===== config.mk =====
export PLATFORM = asap7
export DESIGN_NAME = sample_stim_gen
export DESIGN_NICKNAME = d
export VERILOG_FILES = /design/src/rtl/sample_stim_gen.sv
export SDC_FILE = /design/constraint.sdc
export NUM_CORES = 1
export LEC_CHECK = 0
export BUFFER_PORTS_ARGS = -buffer_cell BUFx2_ASAP7_75t_R
export CAP_MARGIN = 10
export CORE_UTILIZATION = 50
export CORNER = TC
export DETAILED_ROUTE_END_ITERATION = 8
export PLACE_DENSITY = 0.72
export SYNTH_ARGS = -nofsm -noshare
export SYNTH_HDL_FRONTEND = slang
export SYNTH_SLANG_ARGS = --single-unit

===== constraint.sdc =====
# times in ps, capacitances in fF
create_clock -name clk -period 880 [get_ports clk]
set_clock_uncertainty 10 [all_clocks]
set_input_delay 132 -clock clk [delete_from_list [all_inputs] [get_ports clk]]
set_output_delay 132 -clock clk [all_outputs]
set_load 1 [all_outputs]

===== src/rtl/sample_stim_gen.sv =====
// ============================================================================
//  Module   : sample_stim_gen
//  Brief    : Frame-paced multi-channel sample source (ramp / LFSR / constant)
//             with burst length and sticky done flag.
//  Revision : 1.0 - initial release
// ============================================================================
`default_nettype none

module sample_stim_gen #(
    parameter int          WIDTH     = 16,
    parameter int          PERIOD    = 3125,
    parameter int          CHANNELS  = 1,
    parameter logic [31:0] LFSR_SEED = 32'h0000_0001,
    localparam int         c_ch_w    = (CHANNELS > 1) ? $clog2(CHANNELS) : 1
) (
    input  logic              clk,
    input  logic              reset,
    input  logic              enable,
    input  logic [1:0]        mode,
    input  logic [WIDTH-1:0]  step,
    input  logic [WIDTH-1:0]  const_val,
    input  logic [15:0]       burst_len,
    output logic [WIDTH-1:0]  sample,
    output logic              write,
    output logic [c_ch_w-1:0] ch_index,
    output logic [15:0]       frame_cnt,
    output logic              done
);

    localparam int          c_cnt_w     = (PERIOD > 1) ? $clog2(PERIOD) : 1;
    localparam logic [31:0] c_taps      = 32'h8020_0003;
    localparam logic [31:0] c_seed      = (LFSR_SEED == 32'd0) ? 32'd1 : LFSR_SEED;
    localparam logic [1:0]  c_mode_ramp = 2'd0;
    localparam logic [1:0]  c_mode_lfsr = 2'd1;
    localparam logic [1:0]  c_mode_cnst = 2'd2;

    logic [c_cnt_w-1:0] r_cnt;
    logic               r_busy;
    logic [c_ch_w-1:0]  r_chan;
    logic               r_en_d;
    logic [15:0]        r_burst;
    logic [1:0]         r_mode;
    logic [31:0]        r_lfsr;
    logic [WIDTH-1:0]   r_ramp [CHANNELS];

    logic               w_run;
    logic               w_wrap;
    logic               w_strobe;
    logic [c_ch_w-1:0]  w_ch;
    logic               w_last;
    logic [1:0]         w_mode;
    logic [15:0]        w_burst;
    logic [15:0]        w_frame_next;
    logic [WIDTH-1:0]   w_ramp_sel;
    logic [WIDTH-1:0]   w_value;

    assign w_run        = enable & ~done;
    assign w_wrap       = w_run && (r_cnt == c_cnt_w'(PERIOD - 1));
    // Channel 0 fires on the wrap; the rest follow back-to-back from r_chan.
    assign w_strobe     = w_wrap | (enable & r_busy);
    assign w_ch         = w_wrap ? '0 : r_chan;
    assign w_last       = (w_ch == c_ch_w'(CHANNELS - 1));
    assign w_mode       = w_wrap ? mode : r_mode;
    assign w_burst      = r_en_d ? r_burst : burst_len;
    assign w_frame_next = (frame_cnt == 16'hFFFF) ? 16'hFFFF : frame_cnt + 16'd1;

    always_comb begin
        w_ramp_sel = '0;
        for (int c = 0; c < CHANNELS; c++) begin
            if (w_ch == c_ch_w'(c)) begin
                w_ramp_sel = r_ramp[c];
            end
        end
    end

    always_comb begin
        w_value = '0;
        case (w_mode)
            c_mode_ramp: w_value = w_ramp_sel;
            c_mode_lfsr: w_value = r_lfsr[WIDTH-1:0];
            c_mode_cnst: w_value = const_val;
            default:     w_value = '0;
        endcase
    end

    always_ff @(posedge clk) begin
        if (reset) begin
            r_cnt     <= '0;
            r_busy    <= 1'b0;
            r_chan    <= '0;
            r_en_d    <= 1'b0;
            r_burst   <= '0;
            r_mode    <= c_mode_ramp;
            sample    <= '0;
            write     <= 1'b0;
            ch_index  <= '0;
            frame_cnt <= '0;
            done      <= 1'b0;
        end else begin
            r_en_d <= enable;
            write  <= 1'b0;
            if (!enable) begin
                r_cnt     <= '0;
                r_busy    <= 1'b0;
                r_chan    <= '0;
                frame_cnt <= '0;
                done      <= 1'b0;
            end else begin
                if (!r_en_d) begin
                    r_burst <= burst_len;
                end
                if (w_run) begin
                    r_cnt <= w_wrap ? '0 : r_cnt + c_cnt_w'(1);
                end
                if (w_strobe) begin
                    write    <= 1'b1;
                    ch_index <= w_ch;
                    sample   <= w_value;
                    if (w_wrap) begin
                        r_mode <= mode;
                    end
                    if (w_last) begin
                        r_busy    <= 1'b0;
                        r_chan    <= '0;
                        frame_cnt <= w_frame_next;
                        if ((w_burst != 16'd0) && (w_frame_next == w_burst)) begin
                            done <= 1'b1;
                        end
                    end else begin
                        r_busy <= 1'b1;
                        r_chan <= w_ch + c_ch_w'(1);
                    end
                end
            end
        end
    end

    always_ff @(posedge clk) begin
        if (reset) begin
            for (int c = 0; c < CHANNELS; c++) begin
                r_ramp[c] <= WIDTH'(c);
            end
        end else if (w_strobe && (w_mode == c_mode_ramp)) begin
            for (int c = 0; c < CHANNELS; c++) begin
                if (w_ch == c_ch_w'(c)) begin
                    r_ramp[c] <= r_ramp[c] + step;
                end
            end
        end
    end

    always_ff @(posedge clk) begin
        if (reset) begin
            r_lfsr <= c_seed;
        end else if (w_strobe && (w_mode == c_mode_lfsr)) begin
            r_lfsr <= (r_lfsr >> 1) ^ (r_lfsr[0] ? c_taps : 32'd0);
        end
    end

endmodule

`default_nettype wire


===== asap7_excerpts/config.mk =====
# Some lines of asap7/config.mk
# A value set with ?= is a default, which the design's own settings replace.
export DONT_USE_CELLS          = *x1p*_ASAP7* *xp*_ASAP7*
export DONT_USE_CELLS          += SDF* ICG*
export MIN_ROUTING_LAYER       ?= M2
export MIN_CLK_ROUTING_LAYER   ?= M4
export MAX_ROUTING_LAYER       ?= M7

===== asap7_excerpts/tech.lef =====
# Some lines of asap7/lef/asap7_tech_1x_201209.lef
LAYER M2
  TYPE ROUTING ;
  DIRECTION HORIZONTAL ;
  WIDTH 0.018 ;
  PITCH 0.045 0.036 ;
END M2
LAYER M3
  TYPE ROUTING ;
  DIRECTION VERTICAL ;
  PITCH 0.036 ;
  WIDTH 0.018 ;
END M3
LAYER M4
  TYPE ROUTING ;
  DIRECTION HORIZONTAL ;
  PITCH 0.048 ;
  WIDTH 0.024 ;
END M4
LAYER M5
  TYPE ROUTING ;
  DIRECTION VERTICAL ;
  PITCH 0.048 ;
  WIDTH 0.024 ;
END M5
LAYER M6
  TYPE ROUTING ;
  DIRECTION HORIZONTAL ;
  PITCH 0.064 ;
  WIDTH 0.032 ;
END M6
LAYER M7
  TYPE ROUTING ;
  DIRECTION VERTICAL ;
  PITCH 0.064 ;
  WIDTH 0.032 ;
  TYPE ROUTING ;
  DIRECTION VERTICAL ;
END M7
# Some lines of asap7/lef/asap7sc7p5t_28_R_1x_220121a.lef
SITE asap7sc7p5t
  CLASS CORE ;
  SIZE 0.054 BY 0.270 ;
END asap7sc7p5t

===== asap7_excerpts/setRC.tcl =====
# Some lines of asap7/setRC.tcl
# Resistance in kohm and capacitance in fF, per um of wire. Final timing uses extracted values instead.
set_layer_rc -layer M2 -resistance 4.62311E-02 -capacitance 1.84542E-01
set_layer_rc -layer M3 -resistance 3.63251E-02 -capacitance 1.53955E-01
set_layer_rc -layer M4 -resistance 2.03083E-02 -capacitance 1.89434E-01
set_layer_rc -layer M5 -resistance 1.93005E-02 -capacitance 1.71593E-01
set_layer_rc -layer M6 -resistance 1.18619E-02 -capacitance 1.76146E-01
set_layer_rc -layer M7 -resistance 1.25311E-02 -capacitance 1.47030E-01
set_wire_rc -signal -resistance 3.23151E-02 -capacitance 1.73323E-01
set_wire_rc -clock -resistance 5.13971E-02 -capacitance 1.44549E-01

===== asap7_excerpts/cells.lib =====
/* Parts of the Liberty data used for synthesis and timing (excerpt, values as in the source).
   Cells: for some kinds of gate, the type with the most instances after synthesis of the first run.
   It also covers part of the worst setup path after synthesis of the first run. Delay tables are
   given for some arcs of that path, cut to the rows and columns near its slews and loads. Where
   several tables fit an arc's edges, the slowest sets its delay; tables that set no delay on this
   path are left out. The other tables are samples, cut to their first index points. Units and
   nominal conditions, the same in each file, are given once. Other cells, attributes and tables are
   omitted. */
/* asap7/lib/NLDM/asap7sc7p5t_AO_RVT_TT_nldm_211120.lib.gz */
library (asap7sc7p5t_AO_RVT_TT_nldm_211120) {
  delay_model : table_lookup;
  capacitive_load_unit (1,ff);
  leakage_power_unit : "1pW";
  time_unit : "1ps";
  voltage_unit : "1V";
  nom_temperature : 25;
  nom_voltage : 0.7;
  operating_conditions (PVT_0P7V_25C) {
    process : 1;
    temperature : 25;
    voltage : 0.7;
  }
  lu_table_template (delay_template_7x7_x1) {
    variable_1 : input_net_transition;
    variable_2 : total_output_net_capacitance;
  }
  cell (AO21x1_ASAP7_75t_R) {
    area : 0.08748;
    leakage_power () {
      value : 121.333;
    }
    pin (Y) {
      direction : output;
      function : "(A1 * A2) + (B)";
      timing () {
        related_pin : "B";
        timing_sense : positive_unate;
        timing_type : combinational;
        when : "(!A1 * A2)";
        cell_rise (delay_template_7x7_x1) {
          index_1 ("20, 40");
          index_2 ("0.72, 1.44");
          values ( \
            "18.483, 21.5831", \
            "22.6296, 25.7789" \
          );
        }
      }
    }
    pin (A1) {
      direction : input;
      capacitance : 0.556025;
    }
    pin (A2) {
      direction : input;
      capacitance : 0.57002;
    }
    pin (B) {
      direction : input;
      capacitance : 0.570737;
    }
  }
}
/* asap7/lib/NLDM/asap7sc7p5t_INVBUF_RVT_TT_nldm_220122.lib.gz */
library (asap7sc7p5t_INVBUF_RVT_TT_nldm_211120) {
  lu_table_template (delay_template_7x7_x1) {
    variable_1 : input_net_transition;
    variable_2 : total_output_net_capacitance;
  }
  cell (INVx1_ASAP7_75t_R) {
    area : 0.04374;
    leakage_power () {
      value : 51.1588;
    }
    pin (Y) {
      direction : output;
      function : "!A";
      timing () {
        related_pin : "A";
        timing_sense : negative_unate;
        timing_type : combinational;
        cell_fall (delay_template_7x7_x1) {
          index_1 ("20, 40, 80, 160");
          index_2 ("0.72, 1.44");
          values ( \
            "10.1061, 13.3743", \
            "13.269, 17.8226", \
            "17.3575, 23.7179", \
            "22.5185, 31.2389" \
          );
        }
      }
    }
    pin (A) {
      direction : input;
      capacitance : 0.619928;
    }
  }
}
/* asap7/lib/NLDM/asap7sc7p5t_OA_RVT_TT_nldm_211120.lib.gz */
library (asap7sc7p5t_OA_RVT_TT_nldm_211120) {
  lu_table_template (delay_template_7x7_x1) {
    variable_1 : input_net_transition;
    variable_2 : total_output_net_capacitance;
  }
  power_lut_template (power_template_7x7_x1) {
    variable_1 : input_transition_time;
    variable_2 : total_output_net_capacitance;
  }
  cell (OA211x2_ASAP7_75t_R) {
    area : 0.11664;
    leakage_power () {
      value : 158.446;
    }
    pin (Y) {
      direction : output;
      function : "(A1 * B * C) + (A2 * B * C)";
      timing () {
        related_pin : "B";
        timing_sense : positive_unate;
        timing_type : combinational;
        when : "(A1 * A2 * C)";
        cell_fall (delay_template_7x7_x1) {
          index_1 ("10, 20, 40");
          index_2 ("1.44, 2.88");
          values ( \
            "36.8354, 40.8781", \
            "40.1358, 44.159", \
            "47.7278, 51.6978" \
          );
        }
      }
      internal_power () {
        related_pin : "C";
        when : "(!A1 * A2 * B)";
        rise_power (power_template_7x7_x1) {
          index_1 ("5, 10, 20");
          index_2 ("1.44, 2.88, 5.76");
          values ( \
            "0.182451, 0.188444, 0.196101", \
            "0.18054, 0.186668, 0.194851", \
            "0.179179, 0.184837, 0.192528" \
          );
        }
      }
    }
    pin (A1) {
      direction : input;
      capacitance : 0.488092;
    }
    pin (A2) {
      direction : input;
      capacitance : 0.516908;
    }
    pin (B) {
      direction : input;
      capacitance : 0.393812;
    }
    pin (C) {
      direction : input;
      capacitance : 0.404454;
    }
  }
}
/* asap7/lib/NLDM/asap7sc7p5t_SEQ_RVT_TT_nldm_220123.lib */
library (asap7sc7p5t_SEQ_RVT_TT_nldm_220123) {
  power_lut_template (passive_power_template_7x1) {
    variable_1 : input_transition_time;
  }
  cell (DFFHQNx1_ASAP7_75t_R) {
    area : 0.2916;
    leakage_power () {
      value : 229.737;
    }
    pin (QN) {
      direction : output;
      function : "IQN";
    }
    pin (CLK) {
      direction : input;
      capacitance : 0.474736;
      internal_power () {
        when : "(!D * !QN)";
        fall_power (passive_power_template_7x1) {
          index_1 ("5, 10, 20");
          values ( \
            "0.573837, 0.570405, 0.564506" \
          );
        }
      }
    }
    pin (D) {
      direction : input;
      capacitance : 0.558822;
    }
    ff (IQN,IQNN) {
      clocked_on : "CLK";
      next_state : "!D";
    }
  }
}
/* asap7/lib/NLDM/asap7sc7p5t_SIMPLE_RVT_TT_nldm_211120.lib.gz */
library (asap7sc7p5t_SIMPLE_RVT_TT_nldm_211120) {
  lu_table_template (delay_template_7x7_x1) {
    variable_1 : input_net_transition;
    variable_2 : total_output_net_capacitance;
  }
  cell (AND2x2_ASAP7_75t_R) {
    area : 0.08748;
    pin (Y) {
      direction : output;
      function : "(A * B)";
      timing () {
        related_pin : "B";
        timing_sense : positive_unate;
        timing_type : combinational;
        cell_fall (delay_template_7x7_x1) {
          index_1 ("5, 10, 20");
          index_2 ("1.44, 2.88");
          values ( \
            "19.0076, 22.1021", \
            "20.6979, 23.8095", \
            "24.3725, 27.4639" \
          );
        }
      }
    }
    pin (A) {
      direction : input;
      capacitance : 0.483326;
    }
    pin (B) {
      direction : input;
      capacitance : 0.526322;
    }
  }
  cell (FAx1_ASAP7_75t_R) {
    area : 0.20412;
    pin (CON) {
      direction : output;
      function : "(!A * !B) + (!A * !CI) + (!B * !CI)";
      timing () {
        related_pin : "CI";
        timing_sense : negative_unate;
        timing_type : combinational;
        when : "(!A * B)";
        cell_rise (delay_template_7x7_x1) {
          index_1 ("10, 20, 40");
          index_2 ("0.72, 1.44, 2.88");
          values ( \
            "20.0723, 25.8776, 37.3081", \
            "23.0903, 28.9828, 40.3977", \
            "29.4827, 35.5839, 47.0042" \
          );
        }
      }
    }
    pin (SN) {
      direction : output;
      function : "(A * B * !CI) + (A * !B * CI) + (!A * B * CI) + (!A * !B * !CI)";
    }
    pin (A) {
      direction : input;
      capacitance : 1.82696;
    }
    pin (B) {
      direction : input;
      capacitance : 1.99671;
    }
    pin (CI) {
      direction : input;
      capacitance : 1.49446;
    }
  }
  cell (NAND2x1_ASAP7_75t_R) {
    area : 0.08748;
    leakage_power () {
      value : 91.2355;
    }
    pin (Y) {
      direction : output;
      function : "(!A) + (!B)";
    }
    pin (A) {
      direction : input;
      capacitance : 0.990183;
    }
    pin (B) {
      direction : input;
      capacitance : 0.990331;
    }
  }
  cell (OR3x1_ASAP7_75t_R) {
    area : 0.08748;
    pin (Y) {
      direction : output;
      function : "(A) + (B) + (C)";
      timing () {
        related_pin : "B";
        timing_sense : positive_unate;
        timing_type : combinational;
        cell_fall (delay_template_7x7_x1) {
          index_1 ("10, 20");
          index_2 ("0.72, 1.44, 2.88, 5.76");
          values ( \
            "28.5706, 32.1562, 38.094, 48.3869", \
            "30.9661, 34.5532, 40.4876, 50.7821" \
          );
        }
      }
    }
    pin (A) {
      direction : input;
      capacitance : 0.591509;
    }
    pin (B) {
      direction : input;
      capacitance : 0.553062;
    }
    pin (C) {
      direction : input;
      capacitance : 0.553348;
    }
  }
}

== Use of the excerpt's cells after synthesis of the first run ==
Cells by type
  NAND2x1: number 123, total area 10.760 um^2
  DFFHQNx1: number 113, total area 32.951 um^2
  OA211x2: number 104, total area 12.131 um^2
  INVx1: number 99, total area 4.330 um^2
  AO21x1: number 66, total area 5.774 um^2
  OR3x1: number 28, total area 2.449 um^2
  AND2x2: number 22, total area 1.925 um^2
  FAx1: number 1, total area 0.204 um^2
  types not in the excerpt (26): number 267, total area 28.708 um^2
  total: number 823, total area 99.231 um^2

== Slew, load and delay along the worst setup path after synthesis of the first run ==
Ideal clock, no wire load.
Launch
  kind: input port to flip-flop
  input arrival: 132.0 ps
Arcs
  AND2x2: arc B -> Y, edges fall -> fall, input slew 0.0 ps, fanout 1, load 1.49 fF, arc delay 17.4 ps
  FAx1: arc CI -> CON, edges fall -> rise, input slew 10.3 ps, fanout 2, load 1.56 fF, arc delay 26.9 ps
  INVx1: arc A -> Y, edges rise -> fall, input slew 49.3 ps, fanout 1, load 0.96 fF, arc delay 15.9 ps
  MAJx2: arc C -> Y, edges fall -> fall, input slew 17.6 ps, fanout 2, load 1.44 fF, arc delay 30.9 ps
  AO221x1: arc B2 -> Y, edges fall -> fall, input slew 12.5 ps, fanout 3, load 1.71 fF, arc delay 34.2 ps
  OA211x2: arc B -> Y, edges fall -> fall, input slew 18.9 ps, fanout 2, load 1.02 fF, arc delay 38.6 ps
  OR3x1: arc B -> Y, edges fall -> fall, input slew 14.2 ps, fanout 3, load 2.10 fF, arc delay 35.9 ps
  AND3x1: arc B -> Y, edges fall -> fall, input slew 21.3 ps, fanout 2, load 1.65 fF, arc delay 23.5 ps
  OR3x1: arc B -> Y, edges fall -> fall, input slew 14.3 ps, fanout 2, load 1.85 fF, arc delay 34.9 ps
  AOI211x1: arc A1 -> Y, edges fall -> rise, input slew 19.5 ps, fanout 1, load 0.56 fF, arc delay 15.7 ps
  AO21x1: arc B -> Y, edges rise -> rise, input slew 24.5 ps, fanout 1, load 0.56 fF, arc delay 18.7 ps
End of the path
  arrival time: 424.6 ps
  required time: 850.0 ps
  path slack: 425.4 ps

==> results list, run 1 <==
* Result of the run: finished clean
- The pre-antenna-repair detailed-routing pass consisted of 4 iterations.
- The area growth from synthesis to layout is 12.4%.
* Post-synthesis instance total: 823
* Wire per inst: 1.96 um
- The congestion estimate from routability-driven global placement came to 0.565.
* Slew at the pin with the worst max-slew slack: 250 ps
- Total power after layout: 0.395 mW
* Global-route wire length before repair: between 3000 and 4000 um
- Min-Delay Path Depth: 1
- Peak ir drop on the vdd network: 1.38 mV
- Clk pin slew, worst setup/hold paths: 14 ps
* Worst hold margin: 50.6 ps
- All-Layer GR Usage: 9.26%
- TritonCTS built the clock tree.
- Fillers: 1080
- Clock Latency Late Sink: between 80 and 90 ps
* Worst Path Arrival: 592 ps
- Of the cells placed in the final design, the portion with a size suffix greater than 1 is 35.8%.
- Power spread over the standard cell area amounts to approximately 3500 mW/mm^2.
- Input and output buffers added on the ports amount to 86.
- The number of antenna diodes in the final layout is 0.
- TritonCTS buffer count: 17
- The worst path in the final design needs a cycle of 538 ps, including I/O delays and setup.
- The number of endpoints with negative hold slack in the final report was 0.
* Mapped Area: a little under 100 um^2
- The path class of the tightest hold or removal check is register to register.
- The floorplan has 51 rows.
* Length in cells of the worst reg-to-reg path: 8
* Type of element capturing the critical path: register
* Floorplan die height: about 16 um
- Counting distinct cell types in the post-synthesis netlist gives 34.
- For this run, design rule violations remaining after detail routing come to 0.
- Entering global routing, the biggest net connects 37 pins.
* Number of maximum-capacitance constraint violations: 0
- Hold-fix buffer count after cts: 0
- Primary FF master, synth: DFFHQNx1
* Clock tree root buffer cell: BUFx4
* Remaining antenna violation count: 0
- Summed over all failing endpoints, the final setup total negative slack is 0 ps.
- After detailed routing, the total wire length is a little under 2000 um.
* Nets in the synthesized netlist: 877
* Depth of the CTS H-tree: 4
- The floorplan step defined a die boundary enclosing roughly 260 um^2.
- In this run the deepest clock path goes through 2 buffers.
- Avg Inst Size Synth: 0.121 um^2
- Worst path required time: 934 ps
- In the routed layout, each cell is associated on average with a via count of 7.39.
- The placed instances occupy a cell area of 105 um^2.
- Peak clock frequency supported by timing: roughly 1.9 GHz
- The worst setup path is of the input port to register kind.
- Detailed placement finished with a half-perimeter wire length of 1400 um.
* Register area share after synthesis: 33.2%
- Total overflow reported by the global router: 0
* Number of nets in the final layout: 938
* Setup bufs post-CTS: 0
- From left edge to right edge, the die measures 16.1 um.
- With fillers left out, the area of the finished cells amounts to 111 um^2.
- The worst pin sits at a relative slew slack of 22.0%.
* Number of gates resized after cts: 0
- In this run, the number of DRC markers left after iteration 0 of detailed routing was 275.
- Pin placement for this block handled 88 I/O pins.
- Summing over every cut layer, the via total after detailed routing is 7378.
- Total count of max-transition violations in the final report: 0
* Effective utilization at floorplan: 51.3%
* Area of the core: 193 um^2
- Synth Warn #: 1
* TritonCTS Sinks: between 100 and 150
* Layout Utilization: 57.7%
* Launching element type of the critical path: input port
- Number of synthesized register bits: 113
- The number of global-route vias before repair is roughly 6600.
- Ratio of final minimum period to clock period: 61.2%
- Unrepaired setup endpoints after global routing: false
* Share of synthesized flip-flops with an asynchronous set or reset: 0%
- In this run the worst path has a maximum fanout of 26.
- Setup violations remaining at the end of the flow were counted as 0.
* Leakage power of the design: 110 nW
## cells in the final DEF, fill, tap and decap left out, types with 9 or more instances in the layout
master and count:
BUFx10 20, AND5x1 9, AND2x2 22, DFFHQNx1 113
AND3x1 31, BUFx2 90, NOR2x1 30, OA21x2 13
XNOR2x2 26, NAND2x1 123, MAJx2 13, OR3x1 28
OAI21x1 20, AO21x1 66, OR2x2 13, INVx1 99
OR4x1 14, OA211x2 104
## metal layers
layer | wire length, um | global-route usage [%]
M3 | 949 | 17.8
M6 | 0 | 0
M4 | 173 | 2.82
M7 | 0 | 0
M5 | 45 | 2.42
M2 | 791 | 22.1
## cells by family (layout without fill, tap and decap cells)
logic type / after synthesis / count (layout) / synth area share, %
other: 1 / 1 / 0.0441
DFF: 113 / 113 / 33.2
adders and majority gates: 14 / 14 / 1.92
AOI/OAI and AO/OA: 225 / 225 / 24.9
and+or+nand+nor: 289 / 289 / 26.6
buffers and inverters: 148 / 222 / 7.96
xor gates and xnor gates: 33 / 33 / 5.35
## per-stage QoR
stage / setup WS [ps] / std cells
final: 342 / 999
after global routing: 336 / 999
after CTS: 348 / 999
after detailed placement: 265 / 967
after global placement: 272 / 967
after floorplan: 425 / 823
## worst max-delay path, cell delays in order
cell and delay (ps):
BUFx2 21, AND2x2 28, AND5x1 31, NAND3x1 103
NOR2x1 49, AO21x1 67, NOR2x1 80, AO221x1 46
OA211x2 26
## synth_stat cells (all sizes together), types with 9 or more instances
cell type | instances | area share, %
NAND2 | 123 | 11
DFFHQN | 113 | 33
OA211 | 104 | 12
INV | 99 | 4.4
AO21 | 66 | 5.8
BUF | 49 | 3.6
AND3 | 31 | 2.7
NOR2 | 30 | 2.6
OR3 | 28 | 2.5
XNOR2 | 27 | 4.4
AND2 | 22 | 1.9
OAI21 | 20 | 2.4
OR4 | 14 | 1.4
MAJ | 13 | 1.7
OA21 | 13 | 1.3
OR2 | 13 | 1.1
AND5 | 9 | 1.1
## power breakdown
group	internal [mW]	total (mW)	switching, mW
Sequential	0.155	0.157	0.00208
Clock	0.140	0.206	0.0664
Combinational	0.0148	0.0315	0.0167
Total	0.310	0.395	0.0851
## final timing paths
path	startpoint	to	slack (ps)
max reg2reg	done	sample[15]	351
max	enable	sample[15]	342
min	r_ramp[0][11]	r_ramp[0][11]	51
min reg2reg	r_ramp[0][11]	r_ramp[0][11]	51
## layout make-up
cell class	count	area, um^2	area share (%)
Clock buffer	29	5.90	5.30
Clock inverter	3	0.248	0.222
Inverter	99	4.33	3.88
Multi-Input combinational cell	561	58.3	52.3
Sequential cell	113	33.0	29.6
Tap cell	102	2.97	2.67
Tie cell	1	0.0437	0.0392
Timing Repair Buffer	91	6.71	6.02
## flip-flops by register name, summed over array words and instances, names as in the netlist
name       count
r_lfsr        32
r_ramp        16
frame_cnt     16
done           1
r_en_d         1
write          1
r_burst       16
r_cnt         12
r_mode         2
sample        16
No activity file was read; power rests on OpenSTA's default activity.
==> inputs of run 2 (changes only) <==
- PLACE_DENSITY: 0.72 -> 0.74
- clock period: 880 -> 475 ps (I/O delays scaled with it)
==> run 2 against run 1 <==
Worst setup slack worse by 310 ps. Cell area is 0.56% higher. Total power is 74% higher. Core utilization is 0.32 points higher. Sequential share of layout area is 0.17 points lower. Combinational power is 85% higher. Count of clock-buffer cells in the layout is 3 lower. Sequential power is 86% higher. Hold slack worse by 38 ps. Cell count is 1.6% higher. Register-to-register slack worse by 320 ps. Sequential cell count stayed put.
==> results list, run 2 (synthesized netlist as in run 1, its figures left out) <==
- Result of the run: finished clean
- Time the worst path needs with I/O delays and setup: 445 ps
- Post-Route WL: 1970 um (+0.56%)
- The slowest stage of the critical path belongs to the cell DFFHQNx1.
- The worst hold path terminates at r_ramp[0][0].
- The height of the die came to 16.1 um (unchanged).
* Starting DRC count in detailed routing: 230 (-16%)
* Ratio of final minimum period to clock period: about 94%
- The number of levels in the clock H-tree is 4 (unchanged).
- The number of vias per cell came to 7.37 (-0.22%).
* Slew at the pin with the worst max-slew slack: 255 ps (+5.02 ps)
* CP peak stage delay: 63 ps (-40 ps)
- The overall global routing resource usage came to 9.34% (+0.083 points).
- The share of cells above drive strength 1 was 36.9% (+1.1 points).
- Worst Min Path Start: step[0]
- The maximum number of pins on one net before global-route repair was 40 (+8.1%).
* Commonest non-fill, non-tap cell in the layout: NAND2x1
* Final setup fails: 0 (unchanged)
* Wire per inst: 1.94 um (-1.0%)
- Final std cells w/o fill: 1015 (+1.6%)
- The number of antenna diodes is 0 (unchanged).
* CTS tree: done
* Clock Latency Late Sink: 84 ps (about the same)
- The area enclosed by the die boundary was 259 um^2 (unchanged).
- Setup bufs post-CTS: 0 (unchanged)
* Worst Path Max Fanout: 12 (-54%)
- Remaining antenna violation count: 0 (unchanged)
- Compared with the post-synthesis result, the final layout area differs by 13.0%.
* TritonCTS Sinks: 113 (unchanged)
- The overflow left after global routing was 0 (unchanged).
* Ports placed on the boundary: 88 (unchanged)
* Unrepaired setup endpoints after global routing: false
* Via count of the first global-routing pass: 6778 (+2.3%)
- The peak supply drop was 2.38 mV (+73%).
* Clk pin slew, worst setup/hold paths: 15 ps (about the same)
* Type of element capturing the critical path: register
- DRC violation count after routing: 0 (unchanged)
* R2r startpoint: frame_cnt[2]
- The setup TNS was 0 ps (unchanged).
* Worst Path Arrival: 504 ps (-88 ps)
- IO buf count: 86 (unchanged)
* Global-route wire length before repair: 3190 um (+1.0%)
- Endpoints failing hold: 0 (unchanged)
* Hpwl dp: 1460 um (+4.0%)
- In this design, the critical path's most frequently occurring cell is AND5x1.
- The routed via count came to 7480 (+1.4%).
* Class of the tightest hold or removal check: input port to register
- 1st-pass router iterations: 4 (unchanged)
- Placed Instance Area: 107 um^2 (+1.3%)
- The number of flip-flops in the largest register came to 32 (unchanged).
* Worst reg2reg endpoint: done
- The TritonCTS buffer count was 17 (unchanged).
* Register with the highest flop count: r_lfsr
- The instance count along the most critical hold path was 3 (+2).
- Peak clock frequency supported by timing: 2.25 GHz
* Launching element type of the critical path: register
* Effective utilization at floorplan: 51.3% (unchanged)
- The worst-case headroom to the max-slew limit was 20.5% (-1.6 points).
* Worst path required time: 534 ps (-399 ps)
- Length in cells of the worst reg-to-reg path: 9 (+1)
- Die W: 16.1 um (unchanged)
* Area of the core: 193 um^2 (unchanged)
- Row cnt: 51 (unchanged)
- The worst setup path is of the register to register kind.
* Final weighted congestion in routability-driven placement: 0.573 (+1.4%)
- The cell count after placement came to 982 (+1.6%).
- The static leakage is 112 nW (+1.6%).
- The signal on the critical path passes through OR5x1 -> OR4x1 -> NOR2x1 -> AO21x1 -> XNOR2x2 -> AND5x1 -> OA211x2 -> AND5x1 -> OA21x2.
- The tree is rooted in a BUFx4.
- Maximum buffer depth of the clock tree: 2 (unchanged)
- The cell area power density is 6120 mW/mm^2 (+73%).
- The net total in the final layout came to 954 (+1.7%).
- Worst reg2reg setup slack: 30 ps (-321 ps)
- The max-capacitance violation count is 0 (unchanged).
* Total count of max-transition violations in the final report: 0 (unchanged)
- The post-route cell area is 112 um^2 (+0.56%).
* Number of gates resized after cts: 0 (unchanged)
- The top cell types in the final layout, fill and taps aside, are 123 x NAND2x1, 113 x DFFHQNx1, 104 x OA211x2, 99 x INVx1, 90 x BUFx2.
run 2: timing repair:
action / CTS / global route
hold buffers: 0 / 1
hold endpoints to repair: 0 / 1
setup endpoints to repair: 0 / 0
run 2: how the worst max path moves through the flow:
stage | start | endpoint | slack, ps | cells past startpoint
floorplan | frame_cnt[3] | done | 41 | 9
global placement | enable | sample[15] | 27 | 9
detailed placement | enable | sample[15] | 26 | 9
CTS | frame_cnt[2] | done | 34 | 9
global route | frame_cnt[2] | done | 24 | 9
finish | frame_cnt[2] | done | 30 | 9
run 2: stage by stage:
stage | total power, mW | setup WS, ps | util [%] | hold WS [ps]
after floorplan | 0.345 | 40.7 | - | 46.7
after global placement | 0.358 | 26.7 | 55.2 | 49.1
after detailed placement | 0.358 | 26.4 | 55.2 | 50.4
after CTS | 0.689 | 33.5 | 58.0 | 2.03
after global routing | 0.701 | 23.6 | 58.0 | 9.14
final | 0.687 | 30.4 | 58.0 | 12.2
run 2: layer usage:
metal  wire length (um)  vias up  part of all wire [%]  track usage, %
M2                  791     4013                    40            21.8
M4                  168       65                   8.5            2.76
M5                   71        0                   3.6            3.36
M7                    0        -                     0               0
M6                    0        0                     0               0
M1                    -     3007                     -               -
M3                  939      395                    48            17.7
run 2: worst max-delay path, delay by kind of cell (launching register included):
family / cells / cell delay [ps]
AO/OA/AOI/OAI: 3 / 83
flip-flops: 1 / 63
XOR/XNOR: 1 / 24
AND/OR/NAND/NOR: 5 / 248
run 2: area by class of cell:
cell class	instances	area, um^2
Clock buffer	26	4.87
Clock inverter	6	0.467
Fill cell	1057	81.2
Inverter	99	4.33
Multi-Input combinational cell	561	58.3
Sequential cell	113	33.0
Tap cell	102	2.97
Tie cell	1	0.0437
Timing Repair Buffer	107	8.15
run 2: power breakdown:
group	switching (mW)	total [mW]	leakage [nW]	internal, mW
Combinational	0.0307	0.0584	79.2	0.0276
Clock	0.123	0.336	7.66	0.213
Sequential	0.00418	0.292	24.9	0.288
==> inputs of run 3 (changes only) <==
- CELL_PAD_IN_SITES_DETAIL_PLACEMENT: not set -> 0
- CELL_PAD_IN_SITES_GLOBAL_PLACEMENT: not set -> 2
- CORE_MARGIN: not set -> 0.5
- CORE_UTILIZATION: 50 -> 34
- PLACE_DENSITY: 0.74 -> not set
- PLACE_DENSITY_LB_ADDON: not set -> 0.1
==> run 3 against run 2 <==
Via count fell by 0.96%. Combinational power rose by 1%. First-iteration DRC count fell by 34%. Cell area rose by 1.3%. Count of clock-buffer cells in the layout fell by 7. Sequential share of layout area fell by 0.39 points. Register-to-register slack improved by 4 ps. Core utilization fell by 19 points. Highest routed layer unchanged.
==> results list, run 3 (synthesized netlist as in run 1, its figures left out) <==
- The maximum fanout count along the critical path is 12 (unchanged).
* M3 Routed Length: 1160 um (+23%)
* Inserted Diodes: 0 (unchanged)
* Type of element capturing the critical path: register
* Total overflow reported by the global router: 0 (unchanged)
- M2 routed wirelength after detailed routing: 929 um (+17%)
* Ratio of final minimum period to clock period: 92.9% (-0.75 points)
- The tree is rooted in a BUFx4.
- Flip-flop count of the largest register, all copies and words added: 32 (unchanged)
* Origin of the worst setup path: frame_cnt[4]
- More flip-flops sit in one register than any other, and that register is r_lfsr.
* Hpwl dp: 1700 um (+16%)
* R2r startpoint: frame_cnt[4]
- The area of the placeable core was 289 um^2 (+50%).
* 1st-pass router iterations: 4 (unchanged)
* Peak ir drop on the vdd network: 1.92 mV (-19%)
- Non-Filler Cell Area, Final: 114 um^2 (+1.3%)
- CP peak stage delay: 66 ps (+2 ps)
- Worst Path Arrival: 505 ps (about the same)
* Slew at the pin with the worst max-slew slack: 260 ps (+5.62 ps)
* DRC violation count after routing: 0 (unchanged)
- Final std cells w/o fill: 1040 (+2.5%)
* All-Layer GR Usage: 8.49% (-0.86 points)
- The clock sink count came to 113 (unchanged).
* Leakage power of the design: 112 nW (+0.13%)
* Largest net degree at the start of global routing: 37 (-7.5%)
* Maximum buffer depth of the clock tree: 2 (unchanged)
* Cell type of the slowest stage on the worst timing path: DFFHQNx1
* Peak clock frequency supported by timing: 2.27 GHz (+0.81%)
* Die W: 18.1 um (+12%)
- The routed wirelength normalized by instance count came to 2.17 um (+12%).
* Number of maximum-capacitance constraint violations: 0 (unchanged)
* Depth of the CTS H-tree: 4 (unchanged)
* Row cnt: 63 (+24%)
* Via count of the first global-routing pass: 7122 (+5.1%)
* Total count of max-transition violations in the final report: 0 (unchanged)
* Time the worst path needs with I/O delays and setup: 441 ps (-3.56 ps)
* Floorplan die height: 18.1 um (+12%)
- The effective utilization at floorplan was 34.3% (-17 points).
* Endpoints failing hold: 0 (unchanged)
- The setup TNS came to 0 ps (unchanged).
* Number of nets in the final layout: 955 (+0.10%)
- The share of cells above drive strength 1 was 37.0% (+0.069 points).
- Placed Instance Area: 108 um^2 (+0.87%)
- Compared with the post-synthesis result, the final layout area differs by 14.5%.
- Result of the run: finished clean
- Walking the worst path, the cells encountered are OR5x1 -> OR4x1 -> NOR2x1 -> AO21x1 -> XNOR2x2 -> AND5x1 -> OA211x2 -> AND5x1 -> OA21x2.
- Worst Min Path Start: reset
- The fraction of the core area covered by cells at the end of the flow came to 39.3% (-19 points).
- The worst hold slack across all endpoints came to 3.36 ps (-8.85 ps).
- The number of buffers inserted to repair setup after CTS was 0 (unchanged).
- STA classifies the critical path startpoint as a register.
- The instance count along the most critical hold path came to 2 (-1).
* TritonCTS buffer count: 17 (unchanged)
* Worst path required time: 538 ps (+4 ps)
- Unrepaired setup endpoints after global routing: false
- Worst reg2reg endpoint: done
- Worst reg2reg setup slack: 34 ps (+4 ps)
- The cts-stage hold buffer count was 0 (unchanged).
- The post-layout total power is 0.683 mW (-0.53%).
* Fillers: 1497 (+42%)
- The worst reg2reg path depth is 9 (unchanged).
- IO buf count: 86 (unchanged)
* Via density: 7.12 (-3.3%)
* Starting DRC count in detailed routing: 151 (-34%)
- The cell count after placement was 1008 (+2.6%).
- The post-layout worst setup margin came to 33.9 ps (+3.56 ps).
- Max-slew headroom: 18.7% (-1.8 points)
- Total M4 wirelength after detailed routing: 129 um (-23%)
* Ports placed on the boundary: 88 (unchanged)
- TritonCTS built the clock tree.
* Commonest non-fill, non-tap cell in the layout: NAND2x1
* Final setup fails: 0 (unchanged)
* Global-route wire length before repair: 3510 um (+9.9%)
- Number of gates resized after cts: 0 (unchanged)
* Final weighted congestion in routability-driven placement: 0.547 (-4.4%)
* Top cell by count, worst path: AND5x1
* Worst setup timing slack at the placement stage: 30.0 ps (+3.59 ps)
- Clock Latency Late Sink: 86 ps (+3 ps)
- The worst setup path is of the register to register kind.
- The aggregate routed wire length is 2250 um (+14%).
- The worst hold path terminates at r_mode[1].
- Total Die Area: 327 um^2 (+26%)
* Commonest cells after routing, fill and taps aside: 123 x NAND2x1, 113 x DFFHQNx1, 104 x OA211x2, 99 x INVx1, 86 x BUFx2
* Remaining antenna violation count: 0 (unchanged)
- The routed via count was 7408 (-0.96%).
* Class of the tightest hold or removal check: input port to register
* Clk pin slew, worst setup/hold paths: 16 ps (about the same)
- The cell area power density was 6010 mW/mm^2 (-1.8%).
[run 3: cell types whose count changed in the layout (fill, tap and decap cells not counted), sizes merged]
cell     before  now
BUF         133  127
CKINVDC       0    4
INV         105  108
[run 3: worst max-delay path by stage]
stage / endpoint / depth (start not counted)
after detailed placement: done / 9
after floorplan: done / 9
after CTS: done / 9
final: done / 9
after global routing: done / 9
after global placement: done / 9
[run 3: final cells by class]
class	instances	area (um^2)	share of cell area, %
tie	1	0.0437	0.0385
sequential	113	33.0	29.0
clock inverter	13	2.20	1.94
inverter	99	4.33	3.81
clock buffer	19	3.78	3.32
tap	126	3.67	3.23
multi-input combinational	561	58.3	51.3
timing repair buffer	108	8.31	7.31
[run 3: worst max-delay path: cells and delay by family, from the launching register on]
kind,cells,cell delay (ps)
simple gates,5,248
compound gates,3,81
flops,1,66
xor+xnor,1,23
[run 3: power breakdown]
group	total (mW)	internal, mW	switching (mW)
logic	0.0590	0.0278	0.0311
registers	0.291	0.287	0.00436
clock network	0.333	0.182	0.150
total	0.683	0.497	0.186
[run 3: layer usage]
layer / track usage, % / share of wire (%)
M2: 18.9 / 41
M3: 18.2 / 51
M4: 2.26 / 5.7
M5: 1.69 / 1.5
M6: 0 / 0
M7: 0 / 0
